**config.mk**
```make
export PLATFORM = asap7
export DESIGN_NAME = exec_issue_fifo_flat
export DESIGN_NICKNAME = d
export VERILOG_FILES = /design/src/rtl/exec_issue_fifo_if.sv /design/src/rtl/exec_issue_fifo.sv /design/src/flat_wrapper.sv
export SDC_FILE = /design/constraint.sdc
export NUM_CORES = 1
export LEC_CHECK = 0
export BUFFER_PORTS_ARGS = -buffer_cell BUFx2_ASAP7_75t_R
export CAP_MARGIN = 15
export CORE_MARGIN = 1
export CORE_UTILIZATION = 40
export CORNER = TC
export DETAILED_ROUTE_END_ITERATION = 8
export PLACE_DENSITY = 0.71
export REMOVE_ABC_BUFFERS = 1
export SYNTH_ARGS = -nofsm -noshare
export SYNTH_HDL_FRONTEND = slang
export SYNTH_SLANG_ARGS = --single-unit
export TNS_END_PERCENT = 10
```
**constraint.sdc**
```tcl
# times in ps, capacitances in fF
create_clock -name clk -period 630 [get_ports clk]
set_input_delay 63 -clock clk [delete_from_list [all_inputs] [get_ports clk]]
set_output_delay 63 -clock clk [all_outputs]
set_load 1 [all_outputs]
```
**src/rtl/exec_issue_fifo_if.sv**
```systemverilog
// Handshake bundle between dispatch, the issue buffer and exec.
interface exec_issue_fifo_if #(
  parameter int unsigned DEPTH  = 4,
  parameter int unsigned INFO_W = 32,
  parameter int unsigned CNT_W  = $clog2(DEPTH) + 1
);
  logic              in_valid;
  logic              in_ready;
  logic [INFO_W-1:0] in_info;
  logic              order;
  logic              accepted;
  logic [INFO_W-1:0] exec_info;
  logic              flush;
  logic [CNT_W-1:0]  count;
  logic              empty;
  logic              full;
  logic [31:0]       stall_cycles;

  // Buffer side
  modport slave (
    input  in_valid, in_info, accepted, flush,
    output in_ready, order, exec_info, count, empty, full, stall_cycles
  );

  // Environment side (dispatch + exec + context management)
  modport master (
    output in_valid, in_info, accepted, flush,
    input  in_ready, order, exec_info, count, empty, full, stall_cycles
  );
endinterface

```
**src/rtl/exec_issue_fifo.sv**
```systemverilog
// In-order issue buffer in front of exec: circular storage, whole-buffer flush,
// and a saturating counter of cycles where the head was offered but not taken.
module exec_issue_fifo #(
  parameter int unsigned DEPTH  = 4,
  parameter int unsigned INFO_W = 32
) (
  input  logic            clk,
  input  logic            rstn,
  exec_issue_fifo_if.slave bus
);

  localparam int unsigned PTR_W = $clog2(DEPTH);
  localparam int unsigned CNT_W = PTR_W + 1;

  logic [INFO_W-1:0] mem_q [DEPTH];
  logic [PTR_W-1:0]  rp_q, rp_d;
  logic [PTR_W-1:0]  wp_q, wp_d;
  logic [CNT_W-1:0]  count_q, count_d;
  logic [31:0]       stall_q, stall_d;

  logic empty, full, in_ready, order, push, pop;

  // Full/empty come only from the occupancy register, never pointer equality.
  assign empty    = (count_q == '0);
  assign full     = (count_q == CNT_W'(DEPTH));
  // No push-through when full: a same-cycle pop frees the slot only next cycle.
  assign in_ready = ~full & ~bus.flush;
  assign order    = ~empty & ~bus.flush;
  assign push     = bus.in_valid & in_ready;
  assign pop      = order & bus.accepted;

  assign bus.in_ready     = in_ready;
  assign bus.order        = order;
  assign bus.exec_info    = empty ? '0 : mem_q[rp_q];
  assign bus.count        = count_q;
  assign bus.empty        = empty;
  assign bus.full         = full;
  assign bus.stall_cycles = stall_q;

  // Next-state for pointers, occupancy and stall counter; flush wins over push/pop.
  always_comb begin
    rp_d    = rp_q;
    wp_d    = wp_q;
    count_d = count_q;
    stall_d = stall_q;
    if (bus.flush) begin
      rp_d    = '0;
      wp_d    = '0;
      count_d = '0;
    end else begin
      if (push) wp_d = wp_q + PTR_W'(1);
      if (pop)  rp_d = rp_q + PTR_W'(1);
      if (push && !pop) begin
        count_d = count_q + CNT_W'(1);
      end else if (pop && !push) begin
        count_d = count_q - CNT_W'(1);
      end
    end
    // Flush does not clear the counter; it saturates rather than wraps.
    if (order && !bus.accepted && (stall_q != '1)) begin
      stall_d = stall_q + 32'd1;
    end
  end

  // Control state, cleared asynchronously so reset drops entries at once.
  always_ff @(posedge clk or negedge rstn) begin
    if (!rstn) begin
      rp_q    <= '0;
      wp_q    <= '0;
      count_q <= '0;
      stall_q <= '0;
    end else begin
      rp_q    <= rp_d;
      wp_q    <= wp_d;
      count_q <= count_d;
      stall_q <= stall_d;
    end
  end

  // Entry storage; contents are don't-care while empty since exec_info is gated.
  always_ff @(posedge clk) begin
    if (push) mem_q[wp_q] <= bus.in_info;
  end

endmodule

```
**src/flat_wrapper.sv**
```systemverilog
// flat-port wrapper written by rule: the top's interface ports become plain ports
module exec_issue_fifo_flat 
#(
  parameter int unsigned DEPTH  = 4,
  parameter int unsigned INFO_W = 32
)
  (clk, rstn, bus_in_valid, bus_in_info, bus_accepted, bus_flush, bus_in_ready, bus_order, bus_exec_info, bus_count, bus_empty, bus_full, bus_stall_cycles);
  exec_issue_fifo_if #(.DEPTH(DEPTH), .INFO_W(INFO_W)) bus_i ();
  input  logic clk;
  input  logic rstn;
  input wire logic [$bits(bus_i.in_valid)-1:0] bus_in_valid;
  input wire logic [$bits(bus_i.in_info)-1:0] bus_in_info;
  input wire logic [$bits(bus_i.accepted)-1:0] bus_accepted;
  input wire logic [$bits(bus_i.flush)-1:0] bus_flush;
  output wire logic [$bits(bus_i.in_ready)-1:0] bus_in_ready;
  output wire logic [$bits(bus_i.order)-1:0] bus_order;
  output wire logic [$bits(bus_i.exec_info)-1:0] bus_exec_info;
  output wire logic [$bits(bus_i.count)-1:0] bus_count;
  output wire logic [$bits(bus_i.empty)-1:0] bus_empty;
  output wire logic [$bits(bus_i.full)-1:0] bus_full;
  output wire logic [$bits(bus_i.stall_cycles)-1:0] bus_stall_cycles;
  assign bus_i.in_valid = bus_in_valid;
  assign bus_i.in_info = bus_in_info;
  assign bus_i.accepted = bus_accepted;
  assign bus_i.flush = bus_flush;
  assign bus_in_ready = bus_i.in_ready;
  assign bus_order = bus_i.order;
  assign bus_exec_info = bus_i.exec_info;
  assign bus_count = bus_i.count;
  assign bus_empty = bus_i.empty;
  assign bus_full = bus_i.full;
  assign bus_stall_cycles = bus_i.stall_cycles;
  exec_issue_fifo #(.DEPTH(DEPTH), .INFO_W(INFO_W)) u_core (.clk(clk), .rstn(rstn), .bus(bus_i));
endmodule
```
**asap7_excerpts/config.mk**
```make
# Excerpt of asap7/config.mk
# The design's config.mk overrides what is set with ?=.
export DONT_USE_CELLS          = *x1p*_ASAP7* *xp*_ASAP7*
export DONT_USE_CELLS          += SDF* ICG*
export IO_PLACER_H             ?= M4
export IO_PLACER_V             ?= M5
export PLACE_DENSITY ?= 0.60
export MIN_ROUTING_LAYER       ?= M2
export MIN_CLK_ROUTING_LAYER   ?= M4
export MAX_ROUTING_LAYER       ?= M7
```
**asap7_excerpts/tech.lef**
```lef
# Excerpt of asap7/lef/asap7_tech_1x_201209.lef
LAYER M1
  TYPE ROUTING ;
  DIRECTION VERTICAL ;
  PITCH 0.036 ;
  WIDTH 0.018 ;
END M1
LAYER M2
  TYPE ROUTING ;
  DIRECTION HORIZONTAL ;
  WIDTH 0.018 ;
  PITCH 0.045 0.036 ;
END M2
LAYER M3
  TYPE ROUTING ;
  DIRECTION VERTICAL ;
  PITCH 0.036 ;
  WIDTH 0.018 ;
END M3
LAYER M4
  TYPE ROUTING ;
  DIRECTION HORIZONTAL ;
  PITCH 0.048 ;
  WIDTH 0.024 ;
END M4
LAYER M5
  TYPE ROUTING ;
  DIRECTION VERTICAL ;
  PITCH 0.048 ;
  WIDTH 0.024 ;
END M5
LAYER M6
  TYPE ROUTING ;
  DIRECTION HORIZONTAL ;
  PITCH 0.064 ;
  WIDTH 0.032 ;
END M6
LAYER M7
  TYPE ROUTING ;
  DIRECTION VERTICAL ;
  PITCH 0.064 ;
  WIDTH 0.032 ;
  TYPE ROUTING ;
  DIRECTION VERTICAL ;
END M7
# Excerpt of asap7/lef/asap7sc7p5t_28_R_1x_220121a.lef
SITE asap7sc7p5t
  CLASS CORE ;
  SIZE 0.054 BY 0.270 ;
END asap7sc7p5t
```
**asap7_excerpts/setRC.tcl**
```tcl
# Excerpt of asap7/setRC.tcl
# Resistance in kohm and capacitance in fF, per um of wire. Final timing uses extracted values instead.
set_layer_rc -layer M2 -resistance 4.62311E-02 -capacitance 1.84542E-01
set_layer_rc -layer M3 -resistance 3.63251E-02 -capacitance 1.53955E-01
set_layer_rc -layer M4 -resistance 2.03083E-02 -capacitance 1.89434E-01
set_layer_rc -layer M5 -resistance 1.93005E-02 -capacitance 1.71593E-01
set_layer_rc -layer M6 -resistance 1.18619E-02 -capacitance 1.76146E-01
set_layer_rc -layer M7 -resistance 1.25311E-02 -capacitance 1.47030E-01
set_wire_rc -signal -resistance 3.23151E-02 -capacitance 1.73323E-01
set_wire_rc -clock -resistance 5.13971E-02 -capacitance 1.44549E-01
```
**asap7_excerpts/cells.lib**
```liberty
/* Parts of the Liberty data used for synthesis and timing (excerpt, values as in the source). It
   holds, for a selection of cell families, the type with the most total area after synthesis of run
   1. Some cells of the worst setup path after layout of run 1 are included. Some of that path's
   arcs have their delay table, in full. The other tables are samples, cut to their first index
   points. All files have the units and conditions of the first. Everything else is left out. */
/* asap7/lib/NLDM/asap7sc7p5t_AO_RVT_TT_nldm_211120.lib.gz */
library (asap7sc7p5t_AO_RVT_TT_nldm_211120) {
  delay_model : table_lookup;
  capacitive_load_unit (1,ff);
  leakage_power_unit : "1pW";
  time_unit : "1ps";
  voltage_unit : "1V";
  nom_temperature : 25;
  nom_voltage : 0.7;
  operating_conditions (PVT_0P7V_25C) {
    process : 1;
    temperature : 25;
    voltage : 0.7;
  }
  cell (AO21x1_ASAP7_75t_R) {
    area : 0.08748;
    leakage_power () {
      value : 121.333;
    }
    pin (Y) {
      direction : output;
      function : "(A1 * A2) + (B)";
    }
    pin (A1) {
      direction : input;
      capacitance : 0.556025;
    }
    pin (A2) {
      direction : input;
      capacitance : 0.57002;
    }
    pin (B) {
      direction : input;
      capacitance : 0.570737;
    }
  }
}
/* asap7/lib/NLDM/asap7sc7p5t_INVBUF_RVT_TT_nldm_220122.lib.gz */
library (asap7sc7p5t_INVBUF_RVT_TT_nldm_211120) {
  lu_table_template (delay_template_7x7_x1) {
    variable_1 : input_net_transition;
    variable_2 : total_output_net_capacitance;
  }
  cell (INVx1_ASAP7_75t_R) {
    area : 0.04374;
    leakage_power () {
      value : 51.1588;
    }
    pin (Y) {
      direction : output;
      function : "!A";
      timing () {
        related_pin : "A";
        timing_sense : negative_unate;
        timing_type : combinational;
        cell_fall (delay_template_7x7_x1) {
          index_1 ("5, 10, 20, 40, 80, 160, 320");
          index_2 ("0.72, 1.44, 2.88, 5.76, 11.52, 23.04, 46.08");
          values ( \
            "6.00518, 8.39622, 13.0781, 22.4237, 41.1426, 78.379, 153.031", \
            "7.71302, 10.1596, 14.8368, 24.1492, 42.761, 80.0613, 154.617", \
            "10.1061, 13.3743, 18.4017, 27.697, 46.399, 83.5346, 158.105", \
            "13.269, 17.8226, 24.5832, 35.049, 53.655, 90.7296, 165.181", \
            "17.3575, 23.7179, 33.1966, 47.1425, 68.0362, 105.158, 179.514", \
            "22.5185, 31.2389, 44.3655, 63.7283, 92.1292, 134.491, 208.906", \
            "28.6074, 40.4989, 58.5851, 85.3283, 124.678, 182.428, 267.697" \
          );
        }
      }
    }
    pin (A) {
      direction : input;
      capacitance : 0.619928;
    }
  }
}
/* asap7/lib/NLDM/asap7sc7p5t_OA_RVT_TT_nldm_211120.lib.gz */
library (asap7sc7p5t_OA_RVT_TT_nldm_211120) {
  cell (OA21x2_ASAP7_75t_R) {
    area : 0.10206;
    leakage_power () {
      value : 177.822;
    }
    pin (Y) {
      direction : output;
      function : "(A1 * B) + (A2 * B)";
    }
    pin (A1) {
      direction : input;
      capacitance : 0.554684;
    }
    pin (A2) {
      direction : input;
      capacitance : 0.584891;
    }
    pin (B) {
      direction : input;
      capacitance : 0.572654;
    }
  }
}
/* asap7/lib/NLDM/asap7sc7p5t_SEQ_RVT_TT_nldm_220123.lib */
library (asap7sc7p5t_SEQ_RVT_TT_nldm_220123) {
  lu_table_template (delay_template_7x7) {
    variable_1 : input_net_transition;
    variable_2 : total_output_net_capacitance;
  }
  power_lut_template (passive_power_template_7x1) {
    variable_1 : input_transition_time;
  }
  cell (DFFASRHQNx1_ASAP7_75t_R) {
    area : 0.37908;
    pin (QN) {
      direction : output;
      function : "IQN";
      timing () {
        related_pin : "CLK";
        timing_sense : non_unate;
        timing_type : rising_edge;
        cell_rise (delay_template_7x7) {
          index_1 ("5, 10, 20, 40, 80, 160, 320");
          index_2 ("0.72, 1.44, 2.88, 5.76, 11.52, 23.04, 46.08");
          values ( \
            "51.286, 56.4726, 65.0016, 79.1087, 103.387, 149.391, 240.437", \
            "53.0107, 58.1956, 66.7304, 80.8384, 105.117, 151.12, 242.151", \
            "56.3661, 61.5683, 70.0939, 84.197, 108.496, 154.343, 245.679", \
            "61.9452, 67.1315, 75.668, 89.7751, 114.05, 160.054, 251.087", \
            "69.8395, 75.034, 83.5705, 97.6775, 121.97, 167.944, 259.157", \
            "80.5917, 85.7686, 94.3048, 108.414, 132.658, 178.637, 269.669", \
            "94.6007, 99.7828, 108.309, 122.414, 146.703, 192.672, 283.54" \
          );
        }
      }
    }
    pin (CLK) {
      direction : input;
      capacitance : 0.462899;
    }
    pin (D) {
      direction : input;
      capacitance : 0.561679;
    }
    pin (RESETN) {
      direction : input;
      capacitance : 0.73979;
    }
    pin (SETN) {
      direction : input;
      capacitance : 1.07945;
    }
    ff (IQN,IQNN) {
      clear : "!SETN";
      clocked_on : "CLK";
      next_state : "!D";
      preset : "!RESETN";
    }
  }
  cell (DFFHQNx1_ASAP7_75t_R) {
    area : 0.2916;
    leakage_power () {
      value : 229.737;
    }
    pin (QN) {
      direction : output;
      function : "IQN";
    }
    pin (CLK) {
      direction : input;
      capacitance : 0.474736;
      internal_power () {
        when : "(!D * !QN)";
        fall_power (passive_power_template_7x1) {
          index_1 ("5, 10, 20");
          values ( \
            "0.573837, 0.570405, 0.564506" \
          );
        }
      }
    }
    pin (D) {
      direction : input;
      capacitance : 0.558822;
    }
    ff (IQN,IQNN) {
      clocked_on : "CLK";
      next_state : "!D";
    }
  }
}
/* asap7/lib/NLDM/asap7sc7p5t_SIMPLE_RVT_TT_nldm_211120.lib.gz */
library (asap7sc7p5t_SIMPLE_RVT_TT_nldm_211120) {
  power_lut_template (power_template_7x7_x1) {
    variable_1 : input_transition_time;
    variable_2 : total_output_net_capacitance;
  }
  cell (NAND2x1_ASAP7_75t_R) {
    area : 0.08748;
    leakage_power () {
      value : 91.2355;
    }
    pin (Y) {
      direction : output;
      function : "(!A) + (!B)";
      internal_power () {
        related_pin : "B";
        rise_power (power_template_7x7_x1) {
          index_1 ("5, 10, 20");
          index_2 ("0.72, 1.44");
          values ( \
            "0.193895, 0.201608", \
            "0.186267, 0.19231", \
            "0.178721, 0.183319" \
          );
        }
      }
    }
    pin (A) {
      direction : input;
      capacitance : 0.990183;
    }
    pin (B) {
      direction : input;
      capacitance : 0.990331;
    }
  }
}
```
The excerpt's cells in the synthesized netlist of run 1
{ "synth_cell_usage": {"columns": ["lib_cell", "n", "total_area_um2"], "rows": [
  ["DFFHQNx1", 128, 37.325],
  ["DFFASRHQNx1", 39, 14.784],
  ["NAND2x1", 164, 14.347],
  ["OA21x2", 130, 13.268],
  ["INVx1", 104, 4.549],
  ["AO21x1", 40, 3.499],
  ["types not in the excerpt (28)", 278, 29.014],
  ["total", 883, 116.786]
]} }

Slew, load and delay along the final worst setup path of run 1
Extracted parasitics: loads include the wires, and delays are computed at the effective capacitance, not at the whole load.
{ "layout_path_start": {"kind": "register -> output", "launch_clk_at_ps": 84.7} }
{ "layout_path_arcs": {"columns": ["lib_cell", "pins", "edge_in_out", "wire_delay_in_ps", "in_slew_ps", "output_load_fF", "cell_delay_ps"], "rows": [
  ["DFFASRHQNx1", "CLK -> QN", "rise -> rise", 0.0, 18.7, 0.72, 55.9],
  ["BUFx3", "A -> Y", "rise -> rise", 0.1, 18.7, 25.00, 49.2],
  ["INVx1", "A -> Y", "rise -> fall", 4.9, 84.8, 21.42, 99.5],
  ["OA211x2", "C -> Y", "fall -> fall", 5.7, 163.5, 0.80, 85.1],
  ["OA21x2", "A1 -> Y", "fall -> fall", 0.1, 18.1, 0.97, 26.0],
  ["BUFx2", "A -> Y", "fall -> fall", 0.1, 11.6, 1.16, 20.1]
]} }
{ "layout_capture": {"t_arrival_ps": 431.4, "required_time_ps": 567.0, "path_slack_ps": 135.6} }

==> results of run 1 <==
logic make-up after synthesis:
group / count (synthesis)
DFF: 167
other: 1
buffers and inverters: 165
AOI/OAI and AO/OA: 252
xor gates and xnor gates: 19
and+or+nand+nor: 279
layer usage:
layer  vias up  wire length [um]  part of all wire (%)  track usage [%]
M7           -                 0                     0                0
M6           0                 0                     0                0
M5           0                45                   2.1             1.62
M4          56               195                   9.0             2.62
M3         398              1010                    46             13.9
M2        4277               929                    43             17.8
M1        3158                 -                     -                -
metrics by stage:
stage	hold slack, ps	instance area, um^2	setup WS, ps	util (%)
2_1_floorplan	41.8	114	-8.31	-
4_1_cts	0.0279	133	134	46.9
6_report	3.46	135	136	47.5
3_5_place_dp	60.4	126	226	44.3
5_1_grt	0.220	135	112	47.5
3_3_place_gp	59.6	126	227	44.3
area by class of cell:
cell class	instances	area, um^2
tie	39	1.71
clock inverter	13	3.05
clock buffer	19	3.92
fill	1456	150
multi-input combinational	550	55.2
timing repair buffer	141	10.7
tap	124	3.62
inverter	108	4.83
sequential	167	52.1
worst max-delay path by stage:
stage	to	start	depth (start not counted)
2_1_floorplan	bus_exec_info[0]	u_core.rp_q[0]	2
3_3_place_gp	u_core.mem_q[0][23]	bus_flush	6
3_5_place_dp	u_core.mem_q[0][23]	bus_flush	6
4_1_cts	bus_exec_info[6]	u_core.rp_q[1]	5
5_1_grt	bus_exec_info[6]	u_core.rp_q[1]	5
6_report	bus_exec_info[6]	u_core.rp_q[1]	5
registers in the layout, summed over array words and instances (netlist names):
register and count:
u_core.mem_q 128, u_core.bus.count 3, u_core.rp_q 2, u_core.bus.stall_cycles 32, u_core.wp_q 2
critical path: stages, from the launching register on:
cell and delay (ps):
DFFASRHQNx1 56, BUFx3 49, INVx1 99, OA211x2 85, OA21x2 26, BUFx2 20
placed cells by master (no fill, tap or decap), types with 2 or more instances in the layout:
| cell type | netlist | final |
|---|---|---|
| CKINVDCx10 | 0 | 3 |
| OAI21x1 | 3 | 3 |
| AND2x2 | 7 | 7 |
| BUFx10 | 0 | 16 |
| DFFASRHQNx1 | 39 | 39 |
| OR5x1 | 8 | 8 |
| OR4x1 | 15 | 15 |
| DFFHQNx1 | 128 | 128 |
| XNOR2x1 | 2 | 2 |
| AND3x1 | 8 | 8 |
| OR2x2 | 3 | 3 |
| CKINVDCx6p67 | 0 | 2 |
| AO21x1 | 40 | 40 |
| NAND2x1 | 164 | 164 |
| TIEHIx1 | 1 | 39 |
| OA211x2 | 66 | 66 |
| INVx5 | 1 | 4 |
| AND4x1 | 3 | 3 |
| XNOR2x2 | 17 | 17 |
| OR3x1 | 21 | 21 |
| CKINVDCx8 | 0 | 2 |
| INVx1 | 104 | 104 |
| BUFx6f | 1 | 6 |
| NOR2x1 | 40 | 40 |
| BUFx2 | 38 | 134 |
| NAND3x1 | 2 | 2 |
| NOR3x1 | 5 | 5 |
| INVx2 | 3 | 3 |
| OA21x2 | 130 | 130 |
| AOI21x1 | 10 | 10 |
power by group through the flow:
stage	clock network [W]	registers (W)	logic (W)
5_1_grt	0.000308	0.000469	0.000250
3_5_place_dp	0	0.000475	0.000234
3_3_place_gp	0	0.000474	0.000233
4_1_cts	0.000299	0.000465	0.000235
2_1_floorplan	0	0.000475	0.000192
6_report	0.000295	0.000464	0.000236
==> summary.md, run 1 <==
| Metric | Value |
|---|---|
| Power Internal | `0.000698 W` |
| Setup Buffers After CTS | `0` |
| Top cells by count, synth | `164 x NAND2x1, 130 x OA21x2, 128 x DFFHQNx1` |
| Post-synthesis xor/xnor area fraction | `approximately 2.6%` |
| Worst-Margin Slew | `slightly above 200 ps` |
| Initial core utilization | `around two fifths` |
| Gr usage total | `7.34%` |
| WL/cell | `between 1.5 and 2 um` |
| Hold Path Class | `input pin to flip-flop` |
| CTS tree | `done` |
| Non-Filler Instances | `1161` |
| Cells on Worst Hold Path | `2` |
| Overflow after GRT | `0` |
| CORE AREA | `~280 um^2` |
| Reg2reg path depth | `6` |
| RR Endpoint | `u_core.bus.stall_cycles[8]` |
| Setup total negative slack | `0 ps` |
| Simple logic cell fraction of the synthesized area | `22.0%` |
| Longest Clk Path Bufs | `2` |
| Crit end category | `output pin` |
| Die height | `about 19 um` |
| Net Switching | `0.000297 W` |
| Max-cap violation count | `0` |
| P_leak | `roughly 110 nW` |
| Die Width | `19.1 um` |
| Final GP Congestion | `roughly 0.53` |
| Placed Instances | `~1100` |
| HPWL Detailed | `roughly 1400 um` |
| Synth unique cells | `34` |
| Async SR Flop Fraction | `23.4%` |
| Final setup fails | `0` |
| Total CTS buffers | `17` |
| DRC errors left | `0` |
| Compound-cell area share of the yosys netlist | `between 20% and 30%` |
| Area delta synth->final | `15.8%` |
| Total number of vias | `7889` |
| RSZ-0062 raised after global routing | `no` |
| Logic gate share of total power | `23.7%` |
| Resized Gates After CTS | `0` |
| Synth top area share | `a little under a third` |
| Clock slew at reported path FFs | `around 20 ps` |
| Tcrit/Tclk final | `roughly 80%` |
| Leading area contributor after synthesis | `DFFHQNx1` |
| Cell row count | `62` |
| Final Hold Vio Count | `0` |
| DRT Wirelength | `approximately 2200 um` |
| Worst EP required | `roughly 570 ps` |
| Synth warn | `1` |
| Switching portion of total power | `29.8%` |
| Slew margin rel. | `between 30% and 40%` |
| Pwr Density | `approximately 7400 nW/um^2` |
| Worst R2R Start | `u_core.bus.count[0]` |
| Most common cell in the synthesized netlist | `NAND2x1` |
| Largest family of logic cells by synthesized area | `compound AO/OA/AOI/OAI gates` |
| Worst EP arrival | `about 430 ps` |
| Clock power frac | `roughly 30%` |
| Die area | `about 360 um^2` |
| Peak supply drop | `2.15 mV` |
| I/O pin count | `between 100 and 150` |
| Seq pwr share | `about 47%` |
| Seq/Total Area, Yosys | `approximately 45%` |
| Yosys reg bits | `~170` |
| First-pass DRT Iterations | `3` |
| Hold Buf Count CTS | `3` |
| Largest net degree at the start of global routing | `just over 70` |
| Post-Syn Instances | `slightly below 900` |
| Adder-Cell Fraction of Synth Area | `0%` |
| Share of layout cells above drive strength 1 | `approximately 40%` |
| Via/cell ratio | `about 6.8` |
| Worst-Skew Late Latency | `between 80 and 90 ps` |
| Iter 0 DRT Violations | `approximately 130` |
| Outcome | `completed` |
| Min-Delay Startpoint | `bus_in_info[17]` |
| Reg2reg setup slack | `227 ps` |
| Tmin final | `between 400 and 500 ps` |
| Worst Skew | `~7.3 ps` |
| CP startpoint kind | `flip-flop` |
| Post-Syn Area per Cell | `0.132 um^2` |
| Worst Path Class, Setup | `flip-flop to output pin` |
| Pwr Total | `approximately 0.0010 W` |
| Hold Path End | `u_core.mem_q[0][17]` |
| Post-Syn Area | `around 120 um^2` |
| Fin. max-slew vios | `0` |
| Most used flip-flop cell after synthesis | `DFFHQNx1` |
| Ant. Diodes | `0` |
| IO Port Bufs | `107` |
| Clk Tree Root Cell | `BUFx4` |
| First-pass GRT wire length | `3470 um` |
| H-tree depth | `4` |
| Most area-consuming cells after synthesis | `DFFHQNx1 32%, DFFASRHQNx1 13%, NAND2x1 12%` |
| Fmax | `approximately 2.0 GHz` |
| ANT nets after route | `0` |
| Vias in the first global route | `6975` |
| Clock Sink Count | `roughly 170` |
| Layout net count | `1061` |
| Worst-path fanout max | `34` |
Power figures use the tool's default switching activity.
==> inputs of run 2 (changes only) <==
Settings changed: ABC_AREA set to 1.
Clock period 630 ps to 510 ps, I/O delays scaled along.
==> summary.md, run 2 <==
| Metric | Value |
|---|---|
| Outcome | `completed` |
| CORE AREA | `292 um^2 (+2.6%)` |
| Resized Gates After CTS | `0 (unchanged)` |
| Crit end category | `output pin` |
| Max reg flops | `128 (unchanged)` |
| Most used flip-flop cell after synthesis | `DFFHQNx1` |
| Die Width | `19.2 um (+0.60%)` |
| Slew margin rel. | `21.5% (-15 points)` |
| Post-Syn Instances | `904 (+2.4%)` |
| Yosys reg bits | `167 (unchanged)` |
| Clock slew at reported path FFs | `18 ps (-2 ps)` |
| Top reg by flops | `u_core.mem_q` |
| Most frequent cells in the layout | `262 x AO21x1, 189 x NOR2x1, 163 x BUFx2` |
| Final Hold Vio Count | `0 (unchanged)` |
| Peak supply drop | `4.27 mV (+98%)` |
| Most common cell in the synthesized netlist | `AO21x1` |
| Worst hold slack | `4.68 ps (+1.22 ps)` |
| DRC errors left | `0 (unchanged)` |
| I/O pin count | `108 (unchanged)` |
| Setup total negative slack | `0 ps (unchanged)` |
| Worst-path fanout max | `20 (-41%)` |
| Overflow after GRT | `0 (unchanged)` |
| Die area | `369 um^2 (+1.2%)` |
| WL/cell | `1.92 um (+2.6%)` |
| Ant. Diodes | `0 (unchanged)` |
| P_leak | `109 nW (-3.7%)` |
| CP startpoint kind | `flip-flop` |
| Max-cap violation count | `0 (unchanged)` |
| Synth unique cells | `25 (-26%)` |
| Die height | `19.2 um (+0.60%)` |
| Initial core utilization | `40.5% (-0.50 points)` |
| WL M4 | `196 um (+0.51%)` |
| Worst-Skew Late Latency | `90 ps (+3 ps)` |
| Tcrit/Tclk final | `roughly 84%` |
| Layout net count | `1115 (+5.1%)` |
| FF/Latch Area | `52.1 um^2 (unchanged)` |
| Total CTS buffers | `17 (unchanged)` |
| Most area-consuming cells after synthesis | `DFFHQNx1 32%, AO21x1 19%, NOR2x1 14%` |
| Multi-input logic area | `59.3 um^2 (+7.4%)` |
| Total number of vias | `8118 (+2.9%)` |
| IO Port Bufs | `107 (unchanged)` |
| Area delta synth->final | `17.6%` |
| Iter 0 DRT Violations | `149 (+12%)` |
| H-tree depth | `4 (unchanged)` |
| First-pass DRT Iterations | `3 (unchanged)` |
| Post-Syn Area | `118 um^2 (+1.3%)` |
| Synth warn | `1 (unchanged)` |
| HPWL Detailed | `1500 um (+4.3%)` |
| Fmax | `approximately 2.3 GHz` |
| Share of layout cells above drive strength 1 | `22.6% (-16 points)` |
| M3 routed WL | `1110 um (+10%)` |
| Longest Clk Path Bufs | `2 (unchanged)` |
| Via/cell ratio | `6.67 (-1.8%)` |
| Seq/Total Area, Yosys | `44.0% (-0.59 points)` |
| Hold Path Class | `input pin to flip-flop` |
| Worst EP arrival | `377 ps (-54 ps)` |
| Tmin final | `between 400 and 500 ps` |
| Top cells by count, synth | `262 x AO21x1, 189 x NOR2x1, 128 x DFFHQNx1` |
| CTS tree | `done` |
| RSZ-0062 raised after global routing | `no` |
| Async SR Flop Fraction | `23.4% (unchanged)` |
| Cell row count | `63 (+1.6%)` |
| Largest net degree at the start of global routing | `69 (-2.8%)` |
| Pwr Density | `13100 nW/um^2 (+78%)` |
| DRT Wirelength | `2340 um (+7.6%)` |
| CP max stage delay | `78 ps (-22 ps)` |
| Worst Path Class, Setup | `flip-flop to output pin` |
| CP dominant cell by count | `AO21x1` |
| Clk Tree Root Cell | `BUFx4` |
| Vias in the first global route | `7552 (+8.3%)` |
| Leading area contributor after synthesis | `DFFHQNx1` |
| Fin. max-slew vios | `0 (unchanged)` |
| M2 wire length | `985 um (+6.0%)` |
| Gr usage total | `7.88% (+0.54 points)` |
| Clock Sink Count | `167 (unchanged)` |
| Synth top area share | `31.5% (-0.42 points)` |
| Worst Skew | `11.2 ps (+3.83 ps)` |
| Crit-path cells | `INVx1 -> BUFx3 -> AO21x1 -> AO21x1 -> AOI21x1 -> BUFx2` |
| CP top delay family | `buffers and inverters` |
| Most common cell after layout, fill and taps aside | `AO21x1` |
| Worst-Margin Slew | `251 ps (+46.4 ps)` |
| Post-Syn Area per Cell | `0.131 um^2 (-1.0%)` |
| CP max stage cell | `INVx1` |
| ANT nets after route | `0 (unchanged)` |
| Worst EP required | `459 ps (-108 ps)` |
| CP Buf/Inv Count | `3 (unchanged)` |
| Final setup fails | `0 (unchanged)` |
| First-pass GRT wire length | `3750 um (+8.0%)` |
| Fillers | `1485 (+2.0%)` |
| Final GP Congestion | `0.513 (-2.8%)` |
## run 2: changes by cell type after synthesis, moves of 17 or more
cell     change
OA21x2     -122
INVx1       -50
XOR2x2      +18
OA211x2     -66
AO21x1     +222
NAND2x1    -118
AOI21x1     +31
XNOR2x2     -17
OR3x1       -19
NOR2x1     +149
## run 2: cells by family (layout without fill, tap and decap cells)
| group | count (synthesis) | count (layout) | synth area share (%) |
|---|---|---|---|
| and+or+nand+nor | 282 | 282 | 22.2 |
| DFF | 167 | 167 | 44.0 |
| other | 1 | 39 | 0.0370 |
| xor gates and xnor gates | 18 | 18 | 2.44 |
| buffers and inverters | 111 | 260 | 5.80 |
| AOI/OAI and AO/OA | 325 | 325 | 25.5 |
## run 2: area by class of cell
| cell class | instances | area share (%) |
|---|---|---|
| tie | 39 | 1.23 |
| clock inverter | 12 | 2.02 |
| sequential | 167 | 37.5 |
| tap | 126 | 2.64 |
| timing repair buffer | 172 | 9.38 |
| clock buffer | 20 | 2.84 |
| multi-input combinational | 625 | 42.6 |
| inverter | 56 | 1.79 |
## run 2: final timing paths
path                                             start                          end  slack (ps)  cells past startpoint
setup / recovery                        u_core.rp_q[1]             bus_exec_info[4]          82                      6
hold / removal                         bus_in_info[15]          u_core.mem_q[0][15]           5                      3
setup reg to reg            u_core.bus.stall_cycles[0]   u_core.bus.stall_cycles[7]         129                      8
hold reg to reg            u_core.bus.stall_cycles[28]  u_core.bus.stall_cycles[28]          68                      1
max in group asynchronous                         rstn          u_core.bus.count[2]         456                      2
min in group asynchronous                         rstn  u_core.bus.stall_cycles[10]          10                      2
## run 2: repair_timing
| item | 4_1_cts | 5_1_grt |
|---|---|---|
| hold endpoints to repair | 150 | 62 |
| hold buffers | 34 | 20 |
| setup buffers | 0 | 0 |
## run 2: through the flow
stage | power (W) | util [%] | instance area [um^2] | setup slack [ps] | instances
2_1_floorplan | 0.00132 | - | 116 | -89.1 | 887
3_3_place_gp | 0.00147 | 44.0 | 128 | 135 | 1131
3_5_place_dp | 0.00148 | 44.0 | 128 | 127 | 1131
4_1_cts | 0.00183 | 47.1 | 138 | 81.5 | 1197
5_1_grt | 0.00189 | 47.6 | 139 | 59.6 | 1217
6_report | 0.00182 | 47.6 | 139 | 81.7 | 1217
## run 2: layer usage
metal,part of all wire [%],global-route usage (%)
M6,0,0
M7,0,0
M3,47,15.3
M5,2.1,1.72
M2,42,18.8
M4,8.4,2.69
## run 2: worst register-to-register path, stage by stage, from the launching register on
cell and delay, ps:
DFFASRHQNx1 77, NOR2x1 36, NAND2x1 26, NOR2x1 20, NAND2x1 12, OAI21x1 79, NOR2x1 63, AND2x2 38
NOR2x1 11
## run 2: power breakdown
| group | switching, W | internal [W] | total [W] | leakage [nW] |
|---|---|---|---|---|
| Clock | 0.000174 | 0.000179 | 0.000353 | 7.86 |
| Sequential | 0.000114 | 0.000640 | 0.000754 | 35.3 |
| Combinational | 0.000341 | 0.000372 | 0.000713 | 65.7 |
| Total | 0.000629 | 0.00119 | 0.00182 | 109 |
==> inputs of run 3 (changes only) <==
Clock period 510 ps to 450 ps, I/O delays scaled along.
==> summary.md, run 3 (synthesis results as in run 2) <==
| Metric | Value |
|---|---|
| ANT nets after route | `0 (unchanged)` |
| Final setup fails | `0 (unchanged)` |
| First-pass DRT Iterations | `3 (unchanged)` |
| CP startpoint kind | `flip-flop` |
| Vias in the first global route | `7687 (+1.8%)` |
| Setup total negative slack | `0 ps (unchanged)` |
| Longest Clk Path Bufs | `2 (unchanged)` |
| Total number of vias | `8204 (+1.1%)` |
| Worst EP required | `405 ps (-54 ps)` |
| M2 wire length | `946 um (-4.0%)` |
| Place WS | `96.1 ps (-30.4 ps)` |
| Gr usage total | `7.73% (-0.15 points)` |
| Final design utilization | `48.1% (+0.51 points)` |
| Die height | `19.2 um (unchanged)` |
| Iter 0 DRT Violations | `106 (-29%)` |
| DRT Wirelength | `2310 um (-1.4%)` |
| Initial core utilization | `40.5% (unchanged)` |
| Die area | `369 um^2 (unchanged)` |
| Cells on Worst Hold Path | `3 (unchanged)` |
| Reg2reg path depth | `7 (-1)` |
| Peak supply drop | `5.24 mV (+23%)` |
| Fin. max-slew vios | `0 (unchanged)` |
| Share of layout cells above drive strength 1 | `23.8% (+1.1 points)` |
| P_leak | `110 nW (+1.1%)` |
| Area delta synth->final | `18.8%` |
| Ant. Diodes | `0 (unchanged)` |
| Largest net degree at the start of global routing | `69 (unchanged)` |
| Final Hold Vio Count | `0 (unchanged)` |
| FF/Latch Area | `52.1 um^2 (unchanged)` |
| Max-cap violation count | `0 (unchanged)` |
| Layout net count | `1131 (+1.4%)` |
| Fillers | `1487 (+0.13%)` |
| M3 routed WL | `1110 um (-0.45%)` |
| Worst-Margin Slew | `188 ps (-63.2 ps)` |
| Die Width | `19.2 um (unchanged)` |
| Outcome | `completed` |
| WL M4 | `217 um (+11%)` |
| Hold Path Class | `input pin to flip-flop` |
| RR Endpoint | `u_core.mem_q[3][24]` |
| Fmax | `~2.4 GHz` |
| Max reg flops | `128 (unchanged)` |
| Most common cell after layout, fill and taps aside | `AO21x1` |
| Multi-input logic area | `59.3 um^2 (unchanged)` |
| Clock Sink Count | `167 (unchanged)` |
| Top reg by flops | `u_core.mem_q` |
| Crit end category | `output pin` |
| Most frequent cells in the layout | `262 x AO21x1, 189 x NOR2x1, 173 x BUFx2` |
| Via/cell ratio | `6.65 (-0.25%)` |
| Worst-Skew Late Latency | `87 ps (-3 ps)` |
| Slew margin rel. | `41.3% (+20 points)` |
| Pwr Total | `0.00206 W (+13%)` |
| Worst-path fanout max | `68 (+240%)` |
| Tmin final | `about 410 ps` |
| Worst EP arrival | `364 ps (-13 ps)` |
| Min-Delay Startpoint | `bus_in_info[19]` |
| Setup slack after layout | `40.5 ps (-41.1 ps)` |
| Reg2reg setup slack | `73 ps (-56 ps)` |
| Worst Path Class, Setup | `flip-flop to output pin` |
| CORE AREA | `292 um^2 (unchanged)` |
| Clk Tree Root Cell | `BUFx4` |
| Tcrit/Tclk final | `91.0%` |
| Pwr Density | `14700 nW/um^2 (+12%)` |
| Clock slew at reported path FFs | `19 ps (about the same)` |
| HPWL Detailed | `1510 um (+0.72%)` |
| IO Port Bufs | `107 (unchanged)` |
| Total CTS buffers | `17 (unchanged)` |
| Worst R2R Start | `u_core.bus.count[0]` |
| RSZ-0062 raised after global routing | `no` |
| Cell row count | `63 (unchanged)` |
| Overflow after GRT | `0 (unchanged)` |
| Final GP Congestion | `0.521 (+1.6%)` |
| Resized Gates After CTS | `0 (unchanged)` |
| First-pass GRT wire length | `3720 um (-0.77%)` |
| H-tree depth | `4 (unchanged)` |
| WL/cell | `1.87 um (-2.6%)` |
| Worst Skew | `7.06 ps (-4.12 ps)` |
| I/O pin count | `108 (unchanged)` |
| CTS tree | `done` |
| Hold Path End | `u_core.mem_q[2][19]` |
| DRC errors left | `0 (unchanged)` |
-- run 3: cell types whose count changed in the layout (fill, tap and decap cells not counted) --
| cell | delta |
|---|---|
| CKINVDCx10 | +2 |
| BUFx2 | +10 |
| BUFx24 | -1 |
| CKINVDCx9p33 | +1 |
| BUFx6f | -3 |
| BUFx3 | +6 |
| BUFx10 | +1 |
| INVx8 | +1 |
| CKINVDCx6p67 | -1 |
-- run 3: worst max-delay path: stages, from the launching register on --
cell and delay (ps):
DFFASRHQNx1 67, BUFx3 75, AO21x1 47, AO21x1 25, AOI21x1 15, BUFx2 28
-- run 3: area by class of cell --
| type | count | area share [%] |
|---|---|---|
| multi-input combinational | 625 | 42.2 |
| sequential | 167 | 37.1 |
| timing repair buffer | 188 | 10.1 |
| clock inverter | 15 | 2.64 |
| tap | 126 | 2.61 |
| clock buffer | 17 | 2.40 |
| inverter | 56 | 1.77 |
| tie | 39 | 1.21 |
-- run 3: metrics by stage --
stage	instances	area [um^2]	hold WS, ps
global placement	1135	129	70.6
global route	1233	141	0.0250
floorplan	887	116	23.8
CTS	1222	140	0.0134
detailed placement	1135	129	70.1
finish	1233	141	3.30
-- run 3: what timing repair did --
item / CTS / global route
hold endpoints to repair: 168 / 32
setup buffers: 0 / 0
hold buffers: 55 / 11
-- run 3: metal layers --
metal,GRT usage [%],up-vias,part of all wire (%)
M1,-,3317,-
M2,18.1,4439,41
M3,15.4,392,48
M4,2.87,56,9.4
M5,1.44,0,1.7
M6,0,0,0
M7,0,-,0
-- run 3: power breakdown --
group	internal (W)	switching [W]
combinational	0.000424	0.000385
sequential	0.000726	0.000130
clock	0.000185	0.000212
total	0.00133	0.000727
-- run 3: worst max-delay path by stage --
stage / start / to / slack [ps] / cells after the start
global placement: u_core.bus.stall_cycles[0] / u_core.bus.stall_cycles[9] / 97 / 7
global route: u_core.bus.count[0] / bus_exec_info[4] / 26 / 5
CTS: u_core.bus.count[0] / bus_exec_info[12] / 41 / 5
finish: u_core.rp_q[0] / bus_exec_info[4] / 41 / 5
floorplan: u_core.rp_q[0] / bus_exec_info[31] / -143 / 4
detailed placement: u_core.bus.stall_cycles[0] / u_core.bus.stall_cycles[9] / 96 / 7
